<file path="src/rtl/mpu_burst_reader_if.sv">
// ---------------------------------------------------------------------------
// mpu_burst_reader_if
//   Command/response link between mpu_burst_reader and a byte-level I2C
//   master.
//   cmd_valid/cmd_ready : command handshake (transfer when both high)
//   cmd_op              : 0=START+write, 1=write, 2=read+ACK, 3=read+NACK+STOP
//   cmd_data            : byte to write (ops 0/1), 0 for reads
//   rsp_valid           : one-cycle pulse, command complete
//   rsp_data            : byte read (ops 2/3)
//   rsp_nack            : slave NACKed a write (ops 0/1)
//   Modports: master = reader side (issues commands), slave = I2C master side.
// ---------------------------------------------------------------------------
interface mpu_burst_reader_if;
  logic       cmd_valid;
  logic       cmd_ready;
  logic [1:0] cmd_op;
  logic [7:0] cmd_data;
  logic       rsp_valid;
  logic [7:0] rsp_data;
  logic       rsp_nack;

  modport master (
    output cmd_valid, cmd_op, cmd_data,
    input  cmd_ready, rsp_valid, rsp_data, rsp_nack
  );

  modport slave (
    input  cmd_valid, cmd_op, cmd_data,
    output cmd_ready, rsp_valid, rsp_data, rsp_nack
  );
endinterface

</file>
<file path="src/rtl/mpu_burst_reader.sv">
// ---------------------------------------------------------------------------
// mpu_burst_reader
//   Periodically reads the 14 data registers of an MPU6050 (accel XYZ, temp,
//   gyro XYZ) through a byte-level I2C master: writes the register pointer,
//   then burst-reads 14 bytes and publishes them atomically with a one-cycle
//   data_valid pulse.
// Ports:
//   clk, rst                 : clock, synchronous active-high reset
//   enable                   : run periodic bursts (0 = finish current, idle)
//   bus (master modport)     : command/response link to the I2C master
//   mpu_data_packed_0..13    : published bytes, index = offset from START_REG
//   data_valid               : one-cycle pulse when a new set is published
//   busy                     : high from burst start until DONE/ERR exit
//   err_cnt                  : saturating count of aborted bursts
// Configuration:
//   `define MPU_READER_TIMEOUT_EN enables a per-command watchdog of
//   TIMEOUT_CYCLES clocks; without it the FSM waits indefinitely.
// ---------------------------------------------------------------------------
module mpu_burst_reader #(
  parameter int         SAMPLE_DIV     = 100000,
  parameter logic [6:0] DEV_ADDR       = 7'h68,
  parameter logic [7:0] START_REG      = 8'h3B,
  parameter int         TIMEOUT_CYCLES = 50000
) (
  input  logic                 clk,
  input  logic                 rst,
  input  logic                 enable,
  mpu_burst_reader_if.master   bus,
  output logic [7:0]           mpu_data_packed_0,
  output logic [7:0]           mpu_data_packed_1,
  output logic [7:0]           mpu_data_packed_2,
  output logic [7:0]           mpu_data_packed_3,
  output logic [7:0]           mpu_data_packed_4,
  output logic [7:0]           mpu_data_packed_5,
  output logic [7:0]           mpu_data_packed_6,
  output logic [7:0]           mpu_data_packed_7,
  output logic [7:0]           mpu_data_packed_8,
  output logic [7:0]           mpu_data_packed_9,
  output logic [7:0]           mpu_data_packed_10,
  output logic [7:0]           mpu_data_packed_11,
  output logic [7:0]           mpu_data_packed_12,
  output logic [7:0]           mpu_data_packed_13,
  output logic                 data_valid,
  output logic                 busy,
  output logic [7:0]           err_cnt
);

  if (SAMPLE_DIV < 64 || TIMEOUT_CYCLES < 1) begin : g_param_check
    $error("mpu_burst_reader: SAMPLE_DIV must be >= 64 and TIMEOUT_CYCLES >= 1");
  end

  localparam logic [1:0] OP_START     = 2'd0;
  localparam logic [1:0] OP_WRITE     = 2'd1;
  localparam logic [1:0] OP_READ_ACK  = 2'd2;
  localparam logic [1:0] OP_READ_NACK = 2'd3;

  localparam int            TW        = $clog2(SAMPLE_DIV);
  localparam logic [TW-1:0] TICK_LAST = TW'(SAMPLE_DIV - 1);

  typedef enum logic [2:0] {
    S_IDLE, S_ADDR_W, S_REG, S_ADDR_R, S_READ, S_DONE, S_ERR
  } state_t;

  state_t        state;
  logic [TW-1:0] tick_cnt;
  logic          tick;
  logic          outstanding;   // command accepted, response not yet seen
  logic [3:0]    idx;
  logic [7:0]    shadow   [14];
  logic [7:0]    data_out [14];

`ifdef MPU_READER_TIMEOUT_EN
  localparam int            WW         = $clog2(TIMEOUT_CYCLES + 1);
  localparam logic [WW-1:0] WDOG_LAST  = WW'(TIMEOUT_CYCLES - 1);
  logic [WW-1:0] wdog;
`endif

  // Free-running sample divider; held at 0 while disabled so a tick can never
  // coincide with enable falling.
  always_ff @(posedge clk) begin
    // NOTE: all sequential state uses non-blocking assignments so every
    // register samples pre-edge values regardless of statement order.
    if (rst || !enable) tick_cnt <= '0;
    else if (tick_cnt == TICK_LAST) tick_cnt <= '0;
    else tick_cnt <= tick_cnt + 1'b1;
  end

  assign tick = enable && (tick_cnt == TICK_LAST);

  always_ff @(posedge clk) begin
    if (rst) begin
      state         <= S_IDLE;
      bus.cmd_valid <= 1'b0;
      bus.cmd_op    <= OP_START;
      bus.cmd_data  <= 8'h00;
      outstanding   <= 1'b0;
      idx           <= 4'd0;
      data_valid    <= 1'b0;
      busy          <= 1'b0;
      err_cnt       <= 8'h00;
      // NOTE: the byte arrays are reset explicitly because they are a handful
      // of flops that must read 0 after reset; a real RAM would not be.
      for (int i = 0; i < 14; i++) begin
        shadow[i]   <= 8'h00;
        data_out[i] <= 8'h00;
      end
`ifdef MPU_READER_TIMEOUT_EN
      wdog <= '0;
`endif
    end else begin
      data_valid <= 1'b0;
      case (state)
        S_IDLE: begin
          // Ticks arriving outside IDLE are dropped, not queued.
          if (tick) begin
            state         <= S_ADDR_W;
            busy          <= 1'b1;
            bus.cmd_valid <= 1'b1;
            bus.cmd_op    <= OP_START;
            bus.cmd_data  <= {DEV_ADDR, 1'b0};
          end
`ifdef MPU_READER_TIMEOUT_EN
          wdog <= '0;
`endif
        end

        S_ADDR_W, S_REG, S_ADDR_R, S_READ: begin
          if (bus.cmd_valid && bus.cmd_ready) begin
            bus.cmd_valid <= 1'b0;
            outstanding   <= 1'b1;
`ifdef MPU_READER_TIMEOUT_EN
            wdog <= '0;
`endif
          end else if (outstanding && bus.rsp_valid) begin
            outstanding <= 1'b0;
`ifdef MPU_READER_TIMEOUT_EN
            wdog <= '0;
`endif
            if (bus.rsp_nack && state != S_READ) begin
              state <= S_ERR;
            end else begin
              case (state)
                S_ADDR_W: begin
                  state         <= S_REG;
                  bus.cmd_valid <= 1'b1;
                  bus.cmd_op    <= OP_WRITE;
                  bus.cmd_data  <= START_REG;
                end
                S_REG: begin
                  state         <= S_ADDR_R;
                  bus.cmd_valid <= 1'b1;
                  bus.cmd_op    <= OP_START;
                  bus.cmd_data  <= {DEV_ADDR, 1'b1};
                end
                S_ADDR_R: begin
                  state         <= S_READ;
                  idx           <= 4'd0;
                  bus.cmd_valid <= 1'b1;
                  bus.cmd_op    <= OP_READ_ACK;
                  bus.cmd_data  <= 8'h00;
                end
                default: begin  // S_READ
                  shadow[idx] <= bus.rsp_data;
                  if (idx == 4'd13) begin
                    // Publish on the final response edge so the registered
                    // data_valid is high exactly during DONE.
                    for (int i = 0; i < 13; i++) data_out[i] <= shadow[i];
                    data_out[13] <= bus.rsp_data;
                    data_valid   <= 1'b1;
                    state        <= S_DONE;
                  end else begin
                    idx           <= idx + 4'd1;
                    bus.cmd_valid <= 1'b1;
                    bus.cmd_op    <= (idx == 4'd12) ? OP_READ_NACK : OP_READ_ACK;
                    bus.cmd_data  <= 8'h00;
                  end
                end
              endcase
            end
          end
`ifdef MPU_READER_TIMEOUT_EN
          else if (wdog == WDOG_LAST) begin
            state         <= S_ERR;
            bus.cmd_valid <= 1'b0;
            outstanding   <= 1'b0;
            wdog          <= '0;
          end else begin
            wdog <= wdog + 1'b1;
          end
`endif
        end

        S_DONE: begin
          state <= S_IDLE;
          busy  <= 1'b0;
        end

        S_ERR: begin
          if (err_cnt != 8'hFF) err_cnt <= err_cnt + 8'd1;
          state <= S_IDLE;
          busy  <= 1'b0;
        end

        default: state <= S_IDLE;
      endcase
    end
  end

  assign mpu_data_packed_0  = data_out[0];
  assign mpu_data_packed_1  = data_out[1];
  assign mpu_data_packed_2  = data_out[2];
  assign mpu_data_packed_3  = data_out[3];
  assign mpu_data_packed_4  = data_out[4];
  assign mpu_data_packed_5  = data_out[5];
  assign mpu_data_packed_6  = data_out[6];
  assign mpu_data_packed_7  = data_out[7];
  assign mpu_data_packed_8  = data_out[8];
  assign mpu_data_packed_9  = data_out[9];
  assign mpu_data_packed_10 = data_out[10];
  assign mpu_data_packed_11 = data_out[11];
  assign mpu_data_packed_12 = data_out[12];
  assign mpu_data_packed_13 = data_out[13];

endmodule

</file>
<file path="src/flat_wrapper.sv">
// flat-port wrapper written by rule: the top's interface ports become plain ports
module mpu_burst_reader_flat 
#(
  parameter int         SAMPLE_DIV     = 100000,
  parameter logic [6:0] DEV_ADDR       = 7'h68,
  parameter logic [7:0] START_REG      = 8'h3B,
  parameter int         TIMEOUT_CYCLES = 50000
)
  (clk, rst, enable, mpu_data_packed_0, mpu_data_packed_1, mpu_data_packed_2, mpu_data_packed_3, mpu_data_packed_4, mpu_data_packed_5, mpu_data_packed_6, mpu_data_packed_7, mpu_data_packed_8, mpu_data_packed_9, mpu_data_packed_10, mpu_data_packed_11, mpu_data_packed_12, mpu_data_packed_13, data_valid, busy, err_cnt, bus_cmd_valid, bus_cmd_op, bus_cmd_data, bus_cmd_ready, bus_rsp_valid, bus_rsp_data, bus_rsp_nack);
  mpu_burst_reader_if bus_i ();
  input  logic clk;
  input  logic rst;
  input  logic enable;
  output logic [7:0] mpu_data_packed_0;
  output logic [7:0] mpu_data_packed_1;
  output logic [7:0] mpu_data_packed_2;
  output logic [7:0] mpu_data_packed_3;
  output logic [7:0] mpu_data_packed_4;
  output logic [7:0] mpu_data_packed_5;
  output logic [7:0] mpu_data_packed_6;
  output logic [7:0] mpu_data_packed_7;
  output logic [7:0] mpu_data_packed_8;
  output logic [7:0] mpu_data_packed_9;
  output logic [7:0] mpu_data_packed_10;
  output logic [7:0] mpu_data_packed_11;
  output logic [7:0] mpu_data_packed_12;
  output logic [7:0] mpu_data_packed_13;
  output logic data_valid;
  output logic busy;
  output logic [7:0] err_cnt;
  output wire logic [$bits(bus_i.cmd_valid)-1:0] bus_cmd_valid;
  output wire logic [$bits(bus_i.cmd_op)-1:0] bus_cmd_op;
  output wire logic [$bits(bus_i.cmd_data)-1:0] bus_cmd_data;
  input wire logic [$bits(bus_i.cmd_ready)-1:0] bus_cmd_ready;
  input wire logic [$bits(bus_i.rsp_valid)-1:0] bus_rsp_valid;
  input wire logic [$bits(bus_i.rsp_data)-1:0] bus_rsp_data;
  input wire logic [$bits(bus_i.rsp_nack)-1:0] bus_rsp_nack;
  assign bus_cmd_valid = bus_i.cmd_valid;
  assign bus_cmd_op = bus_i.cmd_op;
  assign bus_cmd_data = bus_i.cmd_data;
  assign bus_i.cmd_ready = bus_cmd_ready;
  assign bus_i.rsp_valid = bus_rsp_valid;
  assign bus_i.rsp_data = bus_rsp_data;
  assign bus_i.rsp_nack = bus_rsp_nack;
  mpu_burst_reader #(.SAMPLE_DIV(SAMPLE_DIV), .DEV_ADDR(DEV_ADDR), .START_REG(START_REG), .TIMEOUT_CYCLES(TIMEOUT_CYCLES)) u_core (.clk(clk), .rst(rst), .enable(enable), .bus(bus_i), .mpu_data_packed_0(mpu_data_packed_0), .mpu_data_packed_1(mpu_data_packed_1), .mpu_data_packed_2(mpu_data_packed_2), .mpu_data_packed_3(mpu_data_packed_3), .mpu_data_packed_4(mpu_data_packed_4), .mpu_data_packed_5(mpu_data_packed_5), .mpu_data_packed_6(mpu_data_packed_6), .mpu_data_packed_7(mpu_data_packed_7), .mpu_data_packed_8(mpu_data_packed_8), .mpu_data_packed_9(mpu_data_packed_9), .mpu_data_packed_10(mpu_data_packed_10), .mpu_data_packed_11(mpu_data_packed_11), .mpu_data_packed_12(mpu_data_packed_12), .mpu_data_packed_13(mpu_data_packed_13), .data_valid(data_valid), .busy(busy), .err_cnt(err_cnt));
endmodule
</file>
<file path="config.mk">
export PLATFORM = ihp-sg13g2
export DESIGN_NAME = mpu_burst_reader_flat
export DESIGN_NICKNAME = d
export VERILOG_FILES = /design/src/rtl/mpu_burst_reader_if.sv /design/src/rtl/mpu_burst_reader.sv /design/src/flat_wrapper.sv
export SDC_FILE = /design/constraint.sdc
export NUM_CORES = 1
export LEC_CHECK = 0
export BUFFER_PORTS_ARGS = -buffer_cell sg13g2_buf_2
export CAP_MARGIN = 15
export CORE_ASPECT_RATIO = 1.4
export CORE_MARGIN = 20
export CORE_UTILIZATION = 40
export CTS_BUF_LIST = sg13g2_buf_4 sg13g2_buf_8
export DETAILED_ROUTE_END_ITERATION = 7
export MAX_ROUTING_LAYER = Metal4
export PLACE_DENSITY = 0.61
export RECOVER_POWER = 25
export SYNTH_ARGS = -nofsm -noshare
export SYNTH_HDL_FRONTEND = slang
export SYNTH_SLANG_ARGS = --single-unit
</file>
<file path="constraint.sdc">
create_clock -name clk -period 1.8 [get_ports clk]
set_input_delay 0.36 -clock clk [delete_from_list [all_inputs] [get_ports clk]]
set_output_delay 0.36 -clock clk [all_outputs]
set_load 0.01 [all_outputs]
</file>
==> results.json, run 1 <==
{
  "reg2reg_slack_ps": 260,
  "synthCells": 1173,
  "syn_area_per_cell_um2": 18.2,
  "drv_fanout": 0,
  "multi_input_area_um2": 7430,
  "track_usage": 0.0960,
  "area_growth_pct": 18.9,
  "dp_hpwl_um": 30000,
  "dieArea_um2": 73800,
  "synth_top_area_share": 0.591,
  "clk_path_buf_depth": 3,
  "drc_errors": 0,
  "finalSetupViolCount": 0,
  "seq_area_um2": 12600,
  "ir_drop_uv": 7000,
  "critPathLaunchType": "register",
  "status": "completed",
  "fin_crit_ps": 1540,
  "drt_iter0_drc": 276,
  "drive_above_1_share": 0.0805,
  "fin_crit_sh": 0.853,
  "vias": 8447,
  "cts.sinks": 258,
  "synthTopCellsByArea": "dfrbpq_1 59%, nand2_1 10%, o21ai_1 6.1%, mux2_1 4.8%, nor2b_1 2.8%",
  "cellPowerDensity_nw_per_um2": 450,
  "portBuffers": 145,
  "ys.flop_type": "dfrbpq_1",
  "antennaDiodeCount": 0,
  "crit_path_end_kind": "register",
  "synth-seq-area-share": 0.591,
  "tap_cells": 0,
  "crit_required_ps": 1960,
  "wl_per_cell_um": 23.4,
  "clkTransAtPathRegs_ps": 30,
  "cts_max_level": 3,
  "arrival_ps": 1690,
  "cp_max_fo": 8,
  "syn-cell-area_um2": 21400,
  "final_cell_mix": "303 x nand2_1, 258 x dfrbpq_1, 258 x tiehi, 211 x buf_1, 143 x o21ai_1",
  "cap_violations": 0,
  "grt-ovfl-total": 0,
  "power_frac_comb": 0.018,
  "drt_pass1_iterations": 6,
  "setup_tns_ps": 0,
  "layout_commonest_cell": "nand2_1",
  "place_congestion": 0.650,
  "start_util": 0.409,
  "io_pins": 147,
  "fillCellCount": 3105,
  "num_rows": 71,
  "pwr-share-clk": 0.305,
  "cts_resized": 0,
  "core_um2": 52300,
  "worst_slew_margin_rel": 0.854,
  "clk_latency_ps": 290,
  "grt_pass1_wl_um": 59900,
  "rsz0062_at_grt": "false",
  "grt_max_degree": 9,
  "finalHoldViolCount": 0,
  "leakage_nw": 1770,
  "die_h_um": 314,
  "die_w_um": 235,
  "synth_warnings": 2,
  "route.metal4.wl_um": 255,
  "drv_slew": 0,
  "wl_metal3_um": 17400,
  "ant_nets": 0,
  "hp-class": "input pin to register",
  "synth_area_leader_cell": "dfrbpq_1",
  "grt_pass1_vias": 9089,
  "num-nets-final": 1661,
  "clock.fmax_ghz": 0.651,
  "yosysUniqueCellTypes": 38,
  "wirelength_metal2_um": 21000,
  "cts_made_buffers": 42,
  "avgViaCountPerCell": 5.11,
  "p_int_mw": 9.81,
  "cts_root_buf": "buf_8",
  "p_seq_frac": 0.678,
  "swShare": 0.143,
  "skew_ps": 5.76,
  "tightest_slew_ps": 367,
  "postCtsSetupRepairBufs": 0,
  "synth-seq-cells": 258,
  "p_total_mw": 11.4,
  "cts_hold_buf": 0,
  "crit_type": "register to register",
  "power.switching_mw": 1.63,
  "wirelength_um": 38700,
  "tritoncts": "built",
  "antenna_found_initial": 0
}
## layout make-up
cell class / instances / share of cell area
clock buffers: 49 / 0.0455
clock inverters: 1 / 0.000714
inverters: 8 / 0.00193
multi-input cells: 798 / 0.292
flip-flops and latches: 258 / 0.497
tie cells: 259 / 0.0739
repair buffers: 280 / 0.0885
## per-stage QoR
stage | setup WS, ps | instance area, µm² | hold slack (ps) | cells | utilization
5_1_grt | 111 | 25400 | 253 | 1653 | 0.486
2_1_floorplan | 360 | 23200 | 260 | 1430 | -
4_1_cts | 256 | 25600 | 251 | 1653 | 0.489
6_report | 265 | 25400 | 275 | 1653 | 0.486
3_5_place_dp | 120 | 24400 | 267 | 1603 | 0.467
3_3_place_gp | 141 | 24400 | 266 | 1603 | 0.467
## cell usage after synthesis (3+ instances only)
library cell,n
a21oi_1,46
a221oi_1,3
and2_1,11
and3_1,6
and4_1,3
buf_1,48
buf_2,26
buf_4,15
buf_8,17
dfrbpq_1,258
inv_1,7
mux2_1,57
nand2_1,303
nand2_2,6
nand2b_1,48
nand3_1,13
nand4_1,9
nor2_1,38
nor2b_1,65
nor3_1,4
nor4_2,3
o21ai_1,143
or2_1,4
xnor2_1,7
xor2_1,17
## sequential cells by signal (all words and copies together) (netlist names)
| name | cells |
|---|---|
| u_core.data_out | 112 |
| u_core.shadow | 104 |
| u_core.tick_cnt | 17 |
| u_core.err_cnt | 8 |
| u_core.bus.cmd_data | 4 |
| u_core.idx | 4 |
| u_core.state | 3 |
| u_core.bus.cmd_op | 2 |
| u_core.bus.cmd_valid | 1 |
| u_core.busy | 1 |
| u_core.data_valid | 1 |
| u_core.outstanding | 1 |
## kinds of logic after synthesis
kind of cell	Yosys count	share of synthesized area
buffers and inverters	115	0.0607
muxes	57	0.0484
and+or+nand+nor	524	0.200
AOI/OAI and AO/OA	193	0.0827
other	2	0.000679
DFF	258	0.591
xor gates and xnor gates	24	0.0163
## final timing paths
path | from | to | depth (start not counted)
worst min-delay path | rst | u_core.idx[1]$_SDFFE_PP0P_ | 2
worst max-delay path | u_core.state[1]$_SDFFE_PP0P_ | u_core.shadow[12][5]$_SDFFCE_PN0P_ | 7
worst min register to register | u_core.shadow[4][7]$_SDFFCE_PN0P_ | u_core.data_out[0][39]$_SDFFCE_PN0P_ | 2
worst max register to register | u_core.state[1]$_SDFFE_PP0P_ | u_core.shadow[12][5]$_SDFFCE_PN0P_ | 7
## power groups by stage
stage	clock, mW	sequential, mW	combinational (mW)
after CTS	3.55	7.75	0.201
after global placement	0	7.83	0.200
after global routing	3.76	7.75	0.236
after floorplan	0	7.83	0.141
final	3.49	7.76	0.203
after detailed placement	0	7.83	0.200
## routing by layer
metal   up-vias  share of wire  GRT usage
Metal1     4716              -          -
Metal2     3682           0.54      0.171
Metal3       49           0.45      0.112
Metal4        0         0.0066          0
Metal5        -              0          -
## worst max-delay path, stage by stage, from the launching register on
cell and delay (ps):
dfrbpq_1 240, nor2_2 150, and2_2 170, nand4_1 200, nor3_2 320, buf_2 210, nand2_1 70, o21ai_1 50
No activity file was read; power rests on OpenSTA's default activity.
==> inputs of run 2 (changes only) <==
clock period = 1.7 ns   (was 1.8 ns; I/O delays follow)
==> results.json, run 2 (same netlist as run 1, synthesis figures left out) <==
{
  "fin_crit_sh": 0.860,
  "power.switching_mw": 1.74,
  "drive_above_1_share": 0.0930,
  "grt-busiest-layer": "Metal2",
  "skew_ps": 10.4,
  "top_register": "u_core.data_out",
  "metal2_usage": 0.175,
  "cts_root_buf": "buf_8",
  "p_total_mw": 12.1,
  "critPathBufInv": 2,
  "cpPeakStageDelay_ps": 230,
  "postCtsSetupRepairBufs": 0,
  "wl_per_cell_um": 23.6,
  "drt_pass1_iterations": 4,
  "drt_iter0_drc": 219,
  "cp_top_family": "simple AND/OR/NAND/NOR gates",
  "ir_drop_uv": 14100,
  "cp_max_fo": 7,
  "cellPowerDensity_nw_per_um2": 474,
  "start_util": 0.409,
  "vias": 8405,
  "clkTransAtPathRegs_ps": 30,
  "dp_hpwl_um": 30300,
  "final_cell_mix": "303 x nand2_1, 258 x dfrbpq_1, 258 x tiehi, 193 x buf_1, 143 x o21ai_1",
  "dp_cells": 1606,
  "drv_fanout": 0,
  "tap_cells": 0,
  "fillCellCount": 3072,
  "portBuffers": 145,
  "antenna_found_initial": 0,
  "drc_errors": 0,
  "fin_crit_ps": 1460,
  "grt_max_degree": 9,
  "power_frac_comb": 0.018,
  "track_usage": 0.0968,
  "antennaDiodeCount": 0,
  "drv_slew": 0,
  "timing.hold.ws_ps": 274,
  "cts_max_level": 3,
  "largest_reg_flops": 112,
  "tritoncts": "built",
  "arrival_ps": 1640,
  "reg_top3": "u_core.data_out x112, u_core.shadow x104, u_core.tick_cnt x17",
  "die_w_um": 235,
  "finalSetupViolCount": 0,
  "io_pins": 147,
  "ant_nets": 0,
  "place_congestion": 0.647,
  "crit_type": "register to register",
  "cap_violations": 0,
  "wirelength_um": 39100,
  "worst_slew_margin_rel": 0.845,
  "hp-class": "input pin to register",
  "cp_slowest_cell": "nand4_1",
  "p_seq_frac": 0.677,
  "tightest_slew_ps": 388,
  "grt_pass1_wl_um": 60700,
  "stdcell_area_um2": 25600,
  "layout_commonest_cell": "nand2_1",
  "setup_tns_ps": 0,
  "cts_made_buffers": 42,
  "swShare": 0.143,
  "metal3_usage": 0.112,
  "p_int_mw": 10.4,
  "critPathLaunchType": "register",
  "status": "completed",
  "num_rows": 71,
  "dieArea_um2": 73800,
  "avgViaCountPerCell": 5.08,
  "clock.fmax_ghz": 0.684,
  "pwr-share-clk": 0.305,
  "grt_pass1_vias": 8966,
  "clk_latency_ps": 290,
  "cts_resized": 0,
  "rsz0062_at_grt": "false",
  "crit_chain": "and2_1 -> nand4_1 -> o21ai_1 -> nand4_1 -> buf_1 -> buf_1 -> nand2b_1 -> and3_1",
  "core_um2": 52300,
  "leakage_nw": 1780,
  "num-nets-final": 1664,
  "placed_area_um2": 24600,
  "cts_hold_buf": 0,
  "crit_required_ps": 1870,
  "finalHoldViolCount": 0,
  "fin_cells": 1656,
  "grt-ovfl-total": 0,
  "clk_path_buf_depth": 3,
  "die_h_um": 314,
  "cts.sinks": 258,
  "area_growth_pct": 19.7,
  "crit_path_end_kind": "register",
  "grt_use_metal4": 0
}
==> run 2: worst register-to-register path: stages, from the launching register on <==
cell	delay (ps)
dfrbpq_1	200
and2_1	150
nand4_1	230
o21ai_1	190
nand4_1	160
buf_1	140
buf_1	110
nand2b_1	50
and3_1	110
==> run 2: per-layer routing <==
layer   wire length (µm)  vias to the layer above
Metal3             17100                       39
Metal5                 0                        -
Metal4               170                        0
Metal1                 -                     4742
Metal2             21900                     3624
==> run 2: stage by stage <==
| step | setup WS (ps) | util |
|---|---|---|
| final | 239 | 0.489 |
| after global routing | 91.5 | 0.489 |
| after CTS | 221 | 0.493 |
| after detailed placement | 70.8 | 0.470 |
| after global placement | 95.8 | 0.470 |
| after floorplan | 280 | - |
==> run 2: path summary, 6_finish.rpt <==
check | startpoint | end | slack, ps | cells past startpoint
max | u_core.tick_cnt[9]$_SDFF_PP0_ | u_core.bus.cmd_data[4]$_SDFFE_PP0P_ | 240 | 8
min | bus_rsp_data[7] | u_core.shadow[10][7]$_SDFFCE_PN0P_ | 270 | 3
max reg2reg | u_core.tick_cnt[9]$_SDFF_PP0_ | u_core.bus.cmd_data[4]$_SDFFE_PP0P_ | 240 | 8
min reg2reg | u_core.shadow[5][4]$_SDFFCE_PN0P_ | u_core.data_out[0][44]$_SDFFCE_PN0P_ | 280 | 2
==> run 2: cell type report <==
type	count	area, µm²	share of cell area
Clock inverter	1	18.1	0.000709
Tie cell	259	1880	0.0735
Inverter	8	49.0	0.00191
Timing Repair Buffer	283	2410	0.0944
Sequential cell	258	12600	0.494
Multi-Input combinational cell	798	7430	0.290
Clock buffer	49	1160	0.0452
==> run 2: power by group through the flow <==
stage	sequential (mW)	clock, mW	combinational, mW
after floorplan	8.30	0	0.150
after global placement	8.30	0	0.211
after detailed placement	8.30	0	0.213
after CTS	8.21	3.77	0.213
after global routing	8.20	3.99	0.250
final	8.21	3.70	0.216
==> inputs of run 3 (changes only) <==
ABC_AREA = 1   (was unset)
PLACE_DENSITY = 0.62   (was 0.61)
==> results.json, run 3 <==
{
  "finalHoldViolCount": 0,
  "status": "completed",
  "placed_area_um2": 22900,
  "skew_ps": 7.64,
  "synthCells": 1110,
  "place_congestion": 0.624,
  "finalSetupViolCount": 0,
  "crit_path_end_kind": "register",
  "route.metal4.wl_um": 596,
  "synth_warnings": 2,
  "drive_above_1_share": 0.116,
  "p_seq_frac": 0.662,
  "reg2reg_to": "u_core.bus.cmd_data[5]$_SDFFE_PP0P_",
  "grt_max_degree": 9,
  "tap_cells": 0,
  "synth_top_area_share": 0.652,
  "synth_area_leader_cell": "dfrbpq_1",
  "wirelength_metal2_um": 21200,
  "cap_violations": 0,
  "wl_per_cell_um": 23.5,
  "power_frac_comb": 0.045,
  "clkTransAtPathRegs_ps": 40,
  "cts_made_buffers": 42,
  "yosysUniqueCellTypes": 27,
  "antenna_found_initial": 0,
  "cellPowerDensity_nw_per_um2": 522,
  "dp_hpwl_um": 29000,
  "dieArea_um2": 67900,
  "track_usage": 0.102,
  "drv_slew": 0,
  "drc_errors": 0,
  "synth-seq-area-share": 0.652,
  "stdcell_area_um2": 24200,
  "reg2reg_from": "u_core.state[1]$_SDFFE_PP0P_",
  "ant_nets": 0,
  "die_w_um": 226,
  "num_rows": 68,
  "grt-ovfl-total": 0,
  "ys.flop_type": "dfrbpq_1",
  "area_growth_pct": 24.8,
  "wl_metal3_um": 15900,
  "synthTopCellsByArea": "dfrbpq_1 65%, o21ai_1 11%, nand2_1 8.7%, inv_1 4.3%, nor2_1 1.9%",
  "worst_slew_margin_rel": 0.808,
  "portBuffers": 145,
  "worstRegToRegCells": 13,
  "fin_crit_sh": 0.908,
  "reg2reg_slack_ps": 160,
  "p_int_mw": 10.6,
  "arrival_ps": 1700,
  "fillCellCount": 2835,
  "drt_iter0_drc": 347,
  "ys_top_cells_by_count": "258 x dfrbpq_1, 231 x nand2_1, 228 x o21ai_1",
  "drt_pass1_iterations": 4,
  "seq_area_um2": 12600,
  "wirelength_um": 37700,
  "setup_tns_ps": 0,
  "synth.most_common_cell": "dfrbpq_1",
  "pwr-share-clk": 0.293,
  "min_path_cells": 3,
  "drv_fanout": 0,
  "ir_drop_uv": 11900,
  "reg_top3": "u_core.data_out x112, u_core.shadow x104, u_core.tick_cnt x17",
  "clock.fmax_ghz": 0.648,
  "largest_reg_flops": 112,
  "cts.sinks": 258,
  "crit_type": "register to register",
  "critPathLaunchType": "register",
  "multi_input_area_um2": 5490,
  "leakage_nw": 1560,
  "die_h_um": 300,
  "fin_crit_ps": 1540,
  "synth-seq-cells": 258,
  "core_um2": 47700,
  "cts_hold_buf": 0,
  "io_pins": 147,
  "avgViaCountPerCell": 5.12,
  "antennaDiodeCount": 0,
  "power.switching_mw": 1.98,
  "hp-class": "input pin to register",
  "top_register": "u_core.data_out",
  "crit_required_ps": 1850,
  "hold_start": "bus_rsp_data[4]",
  "clk_path_buf_depth": 3,
  "vias": 8229,
  "highest_layer": "Metal4",
  "cp_max_fo": 4,
  "tightest_slew_ps": 480,
  "final_cell_mix": "258 x dfrbpq_1, 258 x tiehi, 228 x o21ai_1, 227 x nand2_1, 151 x inv_1",
  "timing.hold.ws_ps": 246,
  "tritoncts": "built",
  "cts_max_level": 3,
  "holdPathEnd": "u_core.shadow[10][4]$_SDFFCE_PN0P_",
  "clk_latency_ps": 290,
  "syn-cell-area_um2": 19400,
  "final_util": 0.506,
  "rsz0062_at_grt": "true",
  "start_util": 0.406,
  "syn_area_per_cell_um2": 17.5,
  "cts_root_buf": "buf_8",
  "num-nets-final": 1615,
  "grt_pass1_wl_um": 58100,
  "swShare": 0.157,
  "grt_pass1_vias": 8563
}
==> run 3: cell types whose count changed in the layout (fill, tap and decap cells not counted), sizes merged, moves of 17 or more <==
cell	previous run	this run
nand2b	48	2
nand2	309	238
mux2	57	0
xor2	17	0
nor3	5	33
buf	332	294
inv	9	155
nand3	13	30
nor2b	66	7
o21ai	143	228
==> run 3: worst max-delay path, cell delays in order (launching register included) <==
cell and delay [ps]:
dfrbpq_1 210, buf_1 110, nor2_1 110, nor2_1 100
nand2_1 90, nand2_1 80, nand2_1 60, nand3b_1 90
o21ai_1 70, nand3b_1 140, nor2_2 110, buf_2 110
nor2_1 40, nor3_1 90
==> run 3: cells by family (layout without fill, tap and decap cells) <==
logic type | after synthesis | in the layout | share of synthesized area
other cells | 2 | 259 | 0.000749
simple gates | 374 | 374 | 0.153
flops | 258 | 258 | 0.652
compound gates | 267 | 267 | 0.127
buf+inv | 209 | 449 | 0.0666
==> run 3: worst max-delay path by stage <==
stage | start | endpoint | slack, ps | cells after the start
2_1_floorplan | u_core.tick_cnt[2]$_SDFF_PP0_ | u_core.tick_cnt[16]$_SDFF_PP0_ | 300 | 9
3_3_place_gp | bus_cmd_ready | u_core.data_out[0][103]$_SDFFCE_PP0P_ | -40 | 8
3_5_place_dp | u_core.state[0]$_SDFFE_PP0P_ | u_core.data_out[0][96]$_SDFFCE_PP0P_ | -40 | 11
4_1_cts | u_core.state[0]$_SDFFE_PP0P_ | u_core.shadow[10][2]$_SDFFCE_PN0P_ | 40 | 12
5_1_grt | u_core.tick_cnt[0]$_SDFF_PP0_ | u_core.state[2]$_SDFFE_PP0P_ | -50 | 13
6_report | u_core.state[1]$_SDFFE_PP0P_ | u_core.bus.cmd_data[5]$_SDFFE_PP0P_ | 160 | 13
==> run 3: power by group through the flow <==
| stage | clock network, mW | registers (mW) | logic (mW) |
|---|---|---|---|
| 2_1_floorplan | 0 | 8.44 | 0.312 |
| 3_3_place_gp | 0 | 8.43 | 0.532 |
| 3_5_place_dp | 0 | 8.44 | 0.532 |
| 4_1_cts | 3.75 | 8.35 | 0.535 |
| 5_1_grt | 3.96 | 8.35 | 0.647 |
| 6_report | 3.69 | 8.35 | 0.565 |
==> run 3: cell type report <==
type	count	area share
Clock buffer	49	0.0478
Sequential cell	258	0.523
Clock inverter	1	0.000751
Tie cell	259	0.0778
Multi-Input combinational cell	641	0.227
Timing Repair Buffer	245	0.0882
Inverter	154	0.0354
==> run 3: per-layer routing <==
metal	global-route usage	vias up
Metal1	-	4496
Metal2	0.192	3629
Metal3	0.111	104
Metal4	0	0
Metal5	-	-
==> run 3: what timing repair did <==
| action | CTS | global route |
|---|---|---|
| setup buffers | 0 | 15 |
| endpoints found under the hold margin | 0 | 0 |
| endpoints found under the setup margin | 22 | 197 |
| pin swaps | 0 | 9 |
| gates resized for setup | 2 | 28 |
==> run 3: stage by stage <==
step | setup slack, ps | instances | power, mW
global route | -50.6 | 1607 | 13.0
floorplan | 297 | 1367 | 8.75
finish | 157 | 1607 | 12.6
detailed placement | -41.7 | 1542 | 8.97
CTS | 41.5 | 1592 | 12.6
global placement | -35.0 | 1542 | 8.97
